--- src/rtl/bcd_7seg_scan_driver.sv ---
// Time-multiplexed two-digit 7-segment driver: per-frame snapshot of the BCD digits,
// blank gaps between digits, optional leading-zero blanking and pin polarity control.
module bcd_7seg_scan_driver #(
    parameter int REFRESH_DIV    = 1000,
    parameter int BLANK_CYCLES   = 16,
    parameter bit SEG_ACTIVE_LOW = 1'b0,
    parameter bit AN_ACTIVE_LOW  = 1'b0
) (
    input  logic       clk,
    input  logic       rst,
    input  logic [3:0] digit1,
    input  logic [3:0] digit0,
    input  logic       lzb_en,
    input  logic       enable,
    output logic [6:0] seg,
    output logic [1:0] an,
    output logic       frame_tick
);

    localparam int MAX_LEN = (REFRESH_DIV > BLANK_CYCLES) ? REFRESH_DIV : BLANK_CYCLES;
    localparam int TW      = (MAX_LEN > 1) ? $clog2(MAX_LEN) : 1;

    typedef enum logic [1:0] {
        BLANK0 = 2'd0,
        SHOW0  = 2'd1,
        BLANK1 = 2'd2,
        SHOW1  = 2'd3
    } state_t;

    state_t        state, state_nxt;
    logic [TW-1:0] timer, timer_nxt, last_cnt;
    logic [3:0]    snap1, snap0;
    logic          snap_lzb;
    logic          en_q;
    logic          snap_take;
    logic [6:0]    seg_l;
    logic [1:0]    an_l;

    function automatic logic [6:0] dec7(input logic [3:0] d);
        case (d)
            4'd0:    dec7 = 7'h3F;
            4'd1:    dec7 = 7'h06;
            4'd2:    dec7 = 7'h5B;
            4'd3:    dec7 = 7'h4F;
            4'd4:    dec7 = 7'h66;
            4'd5:    dec7 = 7'h6D;
            4'd6:    dec7 = 7'h7D;
            4'd7:    dec7 = 7'h07;
            4'd8:    dec7 = 7'h7F;
            4'd9:    dec7 = 7'h6F;
            default: dec7 = 7'h40;
        endcase
    endfunction

    // enable is registered so every output is a pure decode of flops
    always_ff @(posedge clk) begin
        en_q <= enable;
    end

    always_ff @(posedge clk) begin
        if (rst) begin
            state    <= BLANK0;
            timer    <= '0;
            snap1    <= 4'd0;
            snap0    <= 4'd0;
            snap_lzb <= 1'b0;
        end else begin
            state <= state_nxt;
            timer <= timer_nxt;
            if (snap_take) begin
                snap1    <= digit1;
                snap0    <= digit0;
                snap_lzb <= lzb_en;
            end
        end
    end

    always_comb begin
        state_nxt = state;
        timer_nxt = timer;
        last_cnt  = (state == SHOW0 || state == SHOW1) ? TW'(REFRESH_DIV - 1)
                                                        : TW'(BLANK_CYCLES - 1);
        snap_take = en_q && (state == BLANK0) && (timer == '0);
        if (en_q) begin
            if (timer == last_cnt) begin
                timer_nxt = '0;
                case (state)
                    BLANK0:  state_nxt = SHOW0;
                    SHOW0:   state_nxt = BLANK1;
                    BLANK1:  state_nxt = SHOW1;
                    default: state_nxt = BLANK0;
                endcase
            end else begin
                timer_nxt = timer + TW'(1);
            end
        end
    end

    always_comb begin
        an_l  = 2'b00;
        seg_l = 7'h00;
        if (en_q) begin
            if (state == SHOW0) begin
                an_l  = 2'b01;
                seg_l = dec7(snap0);
            end else if (state == SHOW1 && !(snap_lzb && snap1 == 4'd0)) begin
                an_l  = 2'b10;
                seg_l = dec7(snap1);
            end
        end
        seg        = seg_l ^ {7{SEG_ACTIVE_LOW}};
        an         = an_l ^ {2{AN_ACTIVE_LOW}};
        frame_tick = snap_take;
    end

endmodule
--- config.mk ---
export PLATFORM = ihp-sg13g2
export DESIGN_NAME = bcd_7seg_scan_driver
export DESIGN_NICKNAME = d
export VERILOG_FILES = /design/src/rtl/bcd_7seg_scan_driver.sv
export SDC_FILE = /design/constraint.sdc
export NUM_CORES = 1
export LEC_CHECK = 0
export ABC_CLOCK_PERIOD_IN_PS = 1800
export BUFFER_PORTS_ARGS = -buffer_cell sg13g2_buf_2
export CORE_ASPECT_RATIO = 1.4
export CORE_UTILIZATION = 40
export CTS_CLUSTER_DIAMETER = 30
export DETAILED_ROUTE_END_ITERATION = 10
export SYNTH_ARGS = -nofsm -noshare
export SYNTH_HDL_FRONTEND = slang
export SYNTH_SLANG_ARGS = --single-unit
--- constraint.sdc ---
create_clock -name clk -period 1.8 [get_ports clk]
set_input_delay 0.09 -clock clk [delete_from_list [all_inputs] [get_ports clk]]
set_output_delay 0.09 -clock clk [all_outputs]
set_load 0.1 [all_outputs]
Word level (Yosys, flattened, before mapping)
Memory sizes are Yosys's and may differ from the RTL's. A register that Yosys moved wholly into a read port is not among the register bits.
Cells that the tools add are included.
- register bits: 22
- bits in read-only memories: 224
- bits of input ports: 12
- output and inout bits: 10
- word-level logic and storage cells: 36
- memories kept: 2
- memory list (memory ; words ; bits a word ; read ports ; clocked after Yosys merged registers in ; wr ports ; line ; RTL):
    (no name shown) ; 16 ; 7 ; 1 ; 1 ; 0 ; 40 ; case (d)
    (no name shown) ; 16 ; 7 ; 1 ; 1 ; 0 ; 40 ;
- add/sub/neg operators: 1
- eq/ne operators: 4
- mux-type cells: 13
- reduce and logical (&&, ||, !) cells: 10
- operators with widths (operator ; count):
    two-way mux 7 bit ; 3
    two-way mux 10 bit ; 2
    two-way mux 4 bit ; 4
    adder 10 x 1 -> 10 bit (second input constant) ; 1
    == test 10 bit ; 1
    logical NOT 10 bit ; 1
    two-way mux 2 bit ; 3
    case mux 2 bit (3 select lines) ; 1
    == test 2 bit (second input constant) ; 2
    logical AND 1 bit ; 4
    logical NOT 4 bit ; 1
    == test 2 x 1 -> 1 bit (second input constant) ; 1
    logical NOT 2 bit ; 1
    AND reduction 2 bit ; 1
    logical NOT 1 bit ; 1
    logical OR 1 bit ; 1

Longest topological paths before layout
Gate-level depths: netlist (run 1).
- depth in word-level cells: 7
- gate-level depth with buffers: 8
- depth with buffers taken out: 6

Least setup slack after synthesis (run 1)
OpenSTA, ideal clock, no wires.
- kind: register -> output
- from: register en_q
- to: output seg[0]
- arrival time: 2.033 ns
- data required time: 1.710 ns
- slack: -0.323 ns
- stages on the path, launching flop included: 5
- path buffers: 0
- path through: dfrbpq_1 nand2_1 nor3_1 a22oi_1 inv_1
- cells in the longest elaborated chain, start to end: 1
- ends and longest elaborated chain (what ; line ; RTL):
    from (decl) ; 34 ; logic en_q;
    from (signal assigned) ; 57 ; en_q <= enable;
    two-way mux 7 bit ; 102 ; if (en_q) begin
    to (decl) ; 15 ; output logic [6:0] seg,
No other way between the ends.

Final worst setup path (run 1)
- from: register timer[3]
- to: output frame_tick
- cells in the longest elaborated chain, start to end: 2
- ends and longest elaborated chain (what ; line ; RTL):
    from (decl) ; 31 ; logic [TW-1:0] timer, timer_nxt, last_cnt;
    from (signal assigned) ; 69 ; timer <= timer_nxt;
    logical NOT 10 bit ; 83 ; snap_take = en_q && (state == BLANK0) && (timer == '0);
    logical AND 1 bit ; 83 ;
    to (decl) ; 17 ; output logic frame_tick
No other way between the ends.

==> flow_summary.ini, run 1 <==
[sta]
whs_ps = 56.0
fin_setup_tns_ps = 0
setup_violations = 0
post-route-period-util_pct = 91.0
fmax_mhz = 610
tightest_slew_ps = 338
slew_headroom_pct = 86.5
period_minus_slack_ps = 1640
drv_slew = 0
skew_ps = 5.86
drv_fanout = 0
hold_viol_final = 0
rsz0062_at_grt = false

[outcome]
outcome = completed

[power]
p_leak_uw = 0.297
vdd_drop_max_mv = 1.84
swShare_pct = 17.5
p_sw_uw = 303
pwr-share-seq_pct = 67.5
power.density_nw_per_um2 = 409
p_int_uw = 1430
combPwrFrac_pct = 10.6
pwr-share-clk_pct = 21.9

[worst_hold_path]
hold_depth = 3
hold_class = primary input to flip-flop

[place]
routabilityCongestion = 0.464
port_buffers = 21
hpwl_um = 4320
dp_cells = 271

[setup_path]
start_kind = flip-flop
worst-setup-path-type = flip-flop to primary output
worst_path_max_delay_cell = buf_2
required_ps = 1710
crit_top_cell = buf_2
cp_data_arrival_time_ps = 1550
worstPathMaxFanout = 8
critical-path-max-stage-delay_ps = 240
end_kind = primary output
crit_chain = or4_1 > nor4_2 > buf_2 > buf_8 > buf_1 > buf_2
r2r_cells = 7

[drt]
drt-metal2-wl_um = 2870
drc_errors = 0
route.metal3.wl_um = 2460
post_drt_wl_per_cell_um = 19.2
firstDrtPassIters = 4
drt_iter0_drc = 89
num_vias = 1531
vias_per_cell = 5.33
wl_metal4_um = 181
ant_nets = 0
routed_wirelength_um = 5510

[final_layout]
final_util_pct = 48.1
drive_gt1_share_pct = 14.3
areaGrowthSynthToFinish_pct = 16.5
nets = 297
layout.cells.non_filler = 287
antennaDiodeCount = 0

[clock_network]
path_clk_slew_ps = 40
numCtsBuffers = 9
clk_latency_ps = 220
htree_num_levels = 3
root_buffer = buf_4
cts_tree = built
clock_path_buffers = 2
cts_resized = 0
cts.sinks = 36

[die]
die_area_um2 = 17100
fp.dieW_um = 115
tapCellCount = 0
ioPinCount = 22
die_h_um = 148
coreArea_um2 = 8790
fp-row-count = 29
initial_core_util_pct = 41.3

[yosys]
synth-seq-cells = 36
netlist_area_um2 = 3630
ys_warn_count = 1
synthCells = 213
synth_cell_types = 33
synth-seq-area-share_pct = 48.6
syn_area_per_cell_um2 = 17.0
ys.flop_type = dfrbpq_1

[global_route]
grt_pass1_vias = 1614
grt-ovfl-total = 0
grt_first_pass_wirelength_um = 9190
grt_max_degree = 9
gr-usage-all-layers_pct = 4.96
antenna_found_initial = 0

[run]
drv_cap = 0
-- power by group through the flow --
stage                     Clock (uW)  Sequential, uW  Combinational (uW)
after global placement             0            1180                 180
final                            378            1170                 184
after floorplan                    0            1170                 156
after detailed placement           0            1180                 181
after global routing             427            1170                 206
after CTS                        391            1170                 183
-- logic make-up (layout without fill, tap and decap cells) --
logic type / after synthesis / count (layout) / synth area share (%)
buffers and inverters: 20 / 59 / 5.35
xor gates and xnor gates: 14 / 14 / 5.60
and+or+nand+nor: 101 / 101 / 25.2
other: 1 / 36 / 0.200
muxes: 15 / 15 / 7.65
AOI/OAI and AO/OA: 26 / 26 / 7.40
DFF: 36 / 36 / 48.6
-- metrics by stage --
stage | worst slack [ps] | area, um2 | power [uW]
after floorplan | 67.9 | 3890 | 1330
after global placement | 220 | 4040 | 1360
after detailed placement | 194 | 4040 | 1360
after CTS | 47.3 | 4210 | 1740
after global routing | 29.4 | 4220 | 1800
final | 161 | 4220 | 1730
-- what timing repair did --
item                                    CTS  global route
endpoints found under the setup margin    0             1
endpoints found under the hold margin     1             0
setup buffers                             0             2
hold buffers                              1             0
-- critical path: cells and delay by family (launching register included) --
| family | cells | cell delay [ps] |
|---|---|---|
| buf+inv | 4 | 630 |
| simple gates | 2 | 440 |
| flops | 1 | 230 |
-- synthesized netlist by cell type, types with 5 or more instances --
cell type	n	area share, %
a21oi_1	5	1.3
nand2_1	19	3.8
a22oi_1	9	2.7
inv_1	13	2.0
nor2b_1	19	4.8
nor2_1	26	5.2
xor2_1	6	2.4
nand2b_1	9	2.3
dfrbpq_1	36	49
o21ai_1	8	2.0
nor3_1	5	1.3
mux2_1	12	6.0
xnor2_1	8	3.2
-- cells in the final DEF (no fill, tap or decap), types with 5 or more instances in the layout --
cell type / instances
dfrbpq_1: 36
o21ai_1: 8
buf_4: 9
nand2_1: 19
inv_1: 17
nor2_1: 26
a21oi_1: 5
mux2_1: 12
nand2b_1: 9
buf_2: 23
nor2b_1: 19
tiehi: 36
buf_1: 8
xnor2_1: 8
a22oi_1: 9
xor2_1: 6
-- routing by layer --
metal	up-vias	part of all wire [%]	global-route usage (%)
Metal5	-	0	0
Metal4	0	3.3	0
Metal3	27	45	7.55
Metal2	654	52	13.1
Metal1	850	-	-
-- path summary, 6_finish.rpt --
| path | slack, ps | startpoint | endpoint |
|---|---|---|---|
| max | 160 | timer[3] | frame_tick |
| min | 60 | lzb_en | snap_lzb |
| max reg2reg | 280 | timer[3] | flip-flop |
| min reg2reg | 320 | snap_lzb | snap_lzb |
-- layout make-up --
| class | count | area (um2) |
|---|---|---|
| clock buffers | 9 | 131 |
| repair buffers | 33 | 307 |
| clock inverters | 4 | 21.8 |
| fillers | 546 | 4560 |
| inverters | 13 | 70.8 |
| flip-flops and latches | 36 | 1760 |
| tie cells | 36 | 261 |
| multi-input cells | 156 | 1670 |
Note: power is estimated with default switching activity, not from simulation.
==> inputs of run 2 (changes only) <==
--- a/config.mk
+++ b/config.mk
@@ -11,6 +11,7 @@
 export CORE_UTILIZATION = 40
 export CTS_CLUSTER_DIAMETER = 30
 export DETAILED_ROUTE_END_ITERATION = 10
+export MAX_ROUTING_LAYER = Metal4
 export SYNTH_ARGS = -nofsm -noshare
 export SYNTH_HDL_FRONTEND = slang
 export SYNTH_SLANG_ARGS = --single-unit
==> flow_summary.ini, run 2 (synthesis gave the netlist of run 1 again) <==
[drt]
route.metal3.wl_um = 2470
num_vias = 1524
ant_nets = 0
vias_per_cell = 5.31
drt_iter0_drc = 78
routed_wirelength_um = 5540
firstDrtPassIters = 4
post_drt_wl_per_cell_um = 19.3
drc_errors = 0
drt-metal2-wl_um = 2940
wl_metal4_um = 125

[run]
drv_cap = 0

[final_layout]
nFillCells = 546
antennaDiodeCount = 0
multi_input_area_um2 = 1670
areaGrowthSynthToFinish_pct = 16.5
drive_gt1_share_pct = 14.3
most-common-layout-cells = dfrbpq_1 (36), tiehi (36), nor2_1 (26)
nets = 297
regArea_um2 = 1760
final_util_pct = 48.1
finalInstanceArea_um2 = 4220

[power]
pwr-share-seq_pct = 67.4
combPwrFrac_pct = 10.6
p_sw_uw = 305
vdd_drop_max_mv = 1.84
p_leak_uw = 0.297
pwr-share-clk_pct = 21.9
power.density_nw_per_um2 = 410
p_int_uw = 1430
swShare_pct = 17.6

[place]
placed_area_um2 = 4040
port_buffers = 21
routabilityCongestion = 0.570
hpwl_um = 4320

[clock_network]
htree_num_levels = 3
cts_tree = built
cts.sinks = 36
clk_latency_ps = 230
numCtsBuffers = 9
path_clk_slew_ps = 40
clock_path_buffers = 2
root_buffer = buf_4

[global_route]
grt-ovfl-total = 0
use_metal4_pct = 0
grt_first_pass_wirelength_um = 9220
gr-usage-all-layers_pct = 6.96
grt_max_degree = 9
use_metal2_pct = 13.1
metal3_usage_pct = 7.57
antenna_found_initial = 0
grt_pass1_vias = 1618
busiest_layer = Metal2

[die]
coreArea_um2 = 8790
tapCellCount = 0
fp.dieW_um = 115
initial_core_util_pct = 41.3
die_area_um2 = 17100
die_h_um = 148
fp-row-count = 29
ioPinCount = 22

[sta]
drv_slew = 0
whs_ps = 46.3
post-route-period-util_pct = 90.9
period_minus_slack_ps = 1640
setup_violations = 0
tightest_slew_ps = 336
fin_setup_tns_ps = 0
fmax_mhz = 611
slew_headroom_pct = 86.6
rsz0062_at_grt = false
hold_viol_final = 0
skew_ps = 5.85
drv_fanout = 0

[setup_path]
r2r-start = timer[3]
start_kind = flip-flop
cp_data_arrival_time_ps = 1550
required_ps = 1710
crit_chain = or4_1 > nor4_2 > buf_2 > buf_8 > buf_1 > buf_2
path_buf_inv = 4
worst_path_max_delay_cell = buf_2
crit_top_cell = buf_2
r2r_slack_ps = 280
end_kind = primary output
worstPathMaxFanout = 8
worst-setup-path-type = flip-flop to primary output
r2r_cells = 7
cpLargestDelayFamily = buffers and inverters
critical-path-max-stage-delay_ps = 240

[worst_hold_path]
min_from = lzb_en
hold_depth = 3
hold_end = snap_lzb
hold_class = primary input to flip-flop

[outcome]
outcome = completed
## run 2: timing repair
item,CTS,global route
setup buffers,0,2
endpoints found under the hold margin,1,0
resized for setup,0,0
hold buffers,1,0
endpoints found under the setup margin,0,1
## run 2: final cells by class
class / count / share of cell area (%)
tie: 36 / 6.19
inverter: 13 / 1.68
clock buffer: 9 / 3.09
sequential: 36 / 41.8
clock inverter: 4 / 0.515
timing repair buffer: 33 / 7.26
multi-input combinational: 156 / 39.5
## run 2: how the worst max path moves through the flow
stage,startpoint,end,slack [ps],cells past startpoint
detailed placement,timer[5],flip-flop,190,8
global placement,timer[5],flip-flop,220,8
global route,timer[5],frame_tick,30,7
CTS,timer[5],frame_tick,50,7
finish,timer[3],frame_tick,160,6
floorplan,en_q,seg[0],70,4
## run 2: worst reg2reg max path: cells and delay by family, from the launching register on
| family | cells | stage delay [ps] |
|---|---|---|
| mux | 2 | 320 |
| flops | 1 | 230 |
| simple gates | 3 | 540 |
| buf+inv | 2 | 310 |
## run 2: power groups by stage
stage	Clock [uW]	Combinational, uW	Sequential (uW)
CTS	391	183	1170
detailed placement	0	181	1180
floorplan	0	156	1170
global placement	0	180	1180
finish	379	184	1170
global route	427	206	1170
## run 2: metal layers
metal   part of all wire [%]  vias to the layer above
Metal5                     0                        -
Metal4                   2.3                        0
Metal3                    45                       22
Metal2                    53                      649
Metal1                     -                      853
## run 2: metrics by stage
step                setup WS, ps  cells  total power [uW]
finish                       163    287              1730
floorplan                   67.9    248              1330
detailed placement           194    271              1360
global placement             220    271              1360
CTS                         47.3    285              1740
global route                29.4    287              1800
==> inputs of run 3 (changes only) <==
--- a/config.mk
+++ b/config.mk
@@ -12,6 +12,7 @@
 export CTS_CLUSTER_DIAMETER = 30
 export DETAILED_ROUTE_END_ITERATION = 10
 export MAX_ROUTING_LAYER = Metal4
+export PLACE_DENSITY = 0.61
 export SYNTH_ARGS = -nofsm -noshare
 export SYNTH_HDL_FRONTEND = slang
 export SYNTH_SLANG_ARGS = --single-unit
==> flow_summary.ini, run 3 (synthesis gave the netlist of run 1 again) <==
[clock_network]
clock_path_buffers = 2
path_clk_slew_ps = 40
clk_latency_ps = 220
cts_setup_buffers = 0
root_buffer = buf_4
holdBufCountCts = 1
cts.sinks = 36
cts_resized = 0
numCtsBuffers = 9
cts_tree = built
htree_num_levels = 3

[global_route]
grt-ovfl-total = 0
antenna_found_initial = 0
gr-usage-all-layers_pct = 6.88
grt_max_degree = 9
grt_pass1_vias = 1596
grt_first_pass_wirelength_um = 9020

[worst_hold_path]
hold_class = primary input to flip-flop

[outcome]
outcome = completed

[sta]
period_minus_slack_ps = 1580
rsz0062_at_grt = false
setup_violations = 0
tightest_slew_ps = 347
slew_headroom_pct = 86.2
skew_ps = 5.43
fin_setup_tns_ps = 0
drv_fanout = 0
post-route-period-util_pct = 87.7
hold_viol_final = 0
drv_slew = 0
fmax_mhz = 634

[die]
die_area_um2 = 17100
fp-row-count = 29
die_h_um = 148
tapCellCount = 0
ioPinCount = 22
fp.dieW_um = 115
initial_core_util_pct = 41.3
coreArea_um2 = 8790

[setup_path]
cpLargestDelayFamily = simple AND/OR/NAND/NOR gates
worst_path_max_delay_cell = nor4_2
cp_data_arrival_time_ps = 1670
start_kind = flip-flop
end_kind = flip-flop
critical-path-max-stage-delay_ps = 240
required_ps = 1900
worst-setup-path-type = flip-flop to flip-flop
path_buf_inv = 2
worstPathMaxFanout = 8
crit_top_cell = nor4_2
crit_chain = nor4_2 > nand2_1 > nor4_2 > buf_8 > buf_2 > mux2_1 > or2_1 > a22oi_1

[place]
port_buffers = 21
placed_area_um2 = 4050
dp_cells = 272
routabilityCongestion = 0.567
hpwl_um = 4400

[power]
p_leak_uw = 0.302
vdd_drop_max_mv = 1.73
power_uw = 1730
power.density_nw_per_um2 = 410

[drt]
ant_nets = 0
drc_errors = 0
routed_wirelength_um = 5570
drt_iter0_drc = 82
vias_per_cell = 5.26
drt-metal2-wl_um = 3030
wl_metal4_um = 24
firstDrtPassIters = 4
post_drt_wl_per_cell_um = 19.5
num_vias = 1504
route.metal3.wl_um = 2520

[final_layout]
drive_gt1_share_pct = 14.7
antennaDiodeCount = 0
finalInstanceArea_um2 = 4220
final_util_pct = 48.0
most-common-layout-cells = dfrbpq_1 (36), tiehi (36), nor2_1 (26)
layout.cells.non_filler = 286
areaGrowthSynthToFinish_pct = 16.3
nets = 296

[run]
drv_cap = 0
[run 3: final cells by class]
| class | count | area, um2 |
|---|---|---|
| Inverter | 13 | 70.8 |
| Tie cell | 36 | 261 |
| Sequential cell | 36 | 1760 |
| Fill cell | 523 | 4570 |
| Clock inverter | 4 | 21.8 |
| Multi-Input combinational cell | 156 | 1670 |
| Clock buffer | 9 | 131 |
| Timing Repair Buffer | 32 | 301 |
[run 3: worst paths after layout]
path                 start         to  slack, ps  cells after the start
setup / recovery  timer[5]  flip-flop        220                      8
hold / removal      lzb_en   snap_lzb         40                      3
setup reg to reg  timer[5]  flip-flop        220                      8
hold reg to reg   snap_lzb   snap_lzb        310                      2
[run 3: through the flow]
| step | hold WS (ps) | setup slack [ps] |
|---|---|---|
| floorplan | 122 | 67.9 |
| global placement | 181 | 275 |
| detailed placement | 182 | 236 |
| CTS | 31.3 | 205 |
| global route | 31.2 | 105 |
| finish | 44.0 | 222 |
[run 3: metal layers]
| layer | vias to the layer above | part of all wire [%] | global-route usage, % |
|---|---|---|---|
| Metal1 | 852 | - | - |
| Metal5 | - | 0 | - |
| Metal4 | 0 | 0.43 | 0 |
| Metal3 | 5 | 45 | 7.63 |
| Metal2 | 647 | 54 | 12.7 |
[run 3: power breakdown]
group	total (uW)	switching (uW)	internal, uW
registers	1170	22.0	1140
clock network	377	187	190
logic	184	94.3	90.1
[run 3: tightest hold or removal path, stage by stage]
cell and delay [ps]:
buf_2 60, nand2_1 30, a21oi_1 50
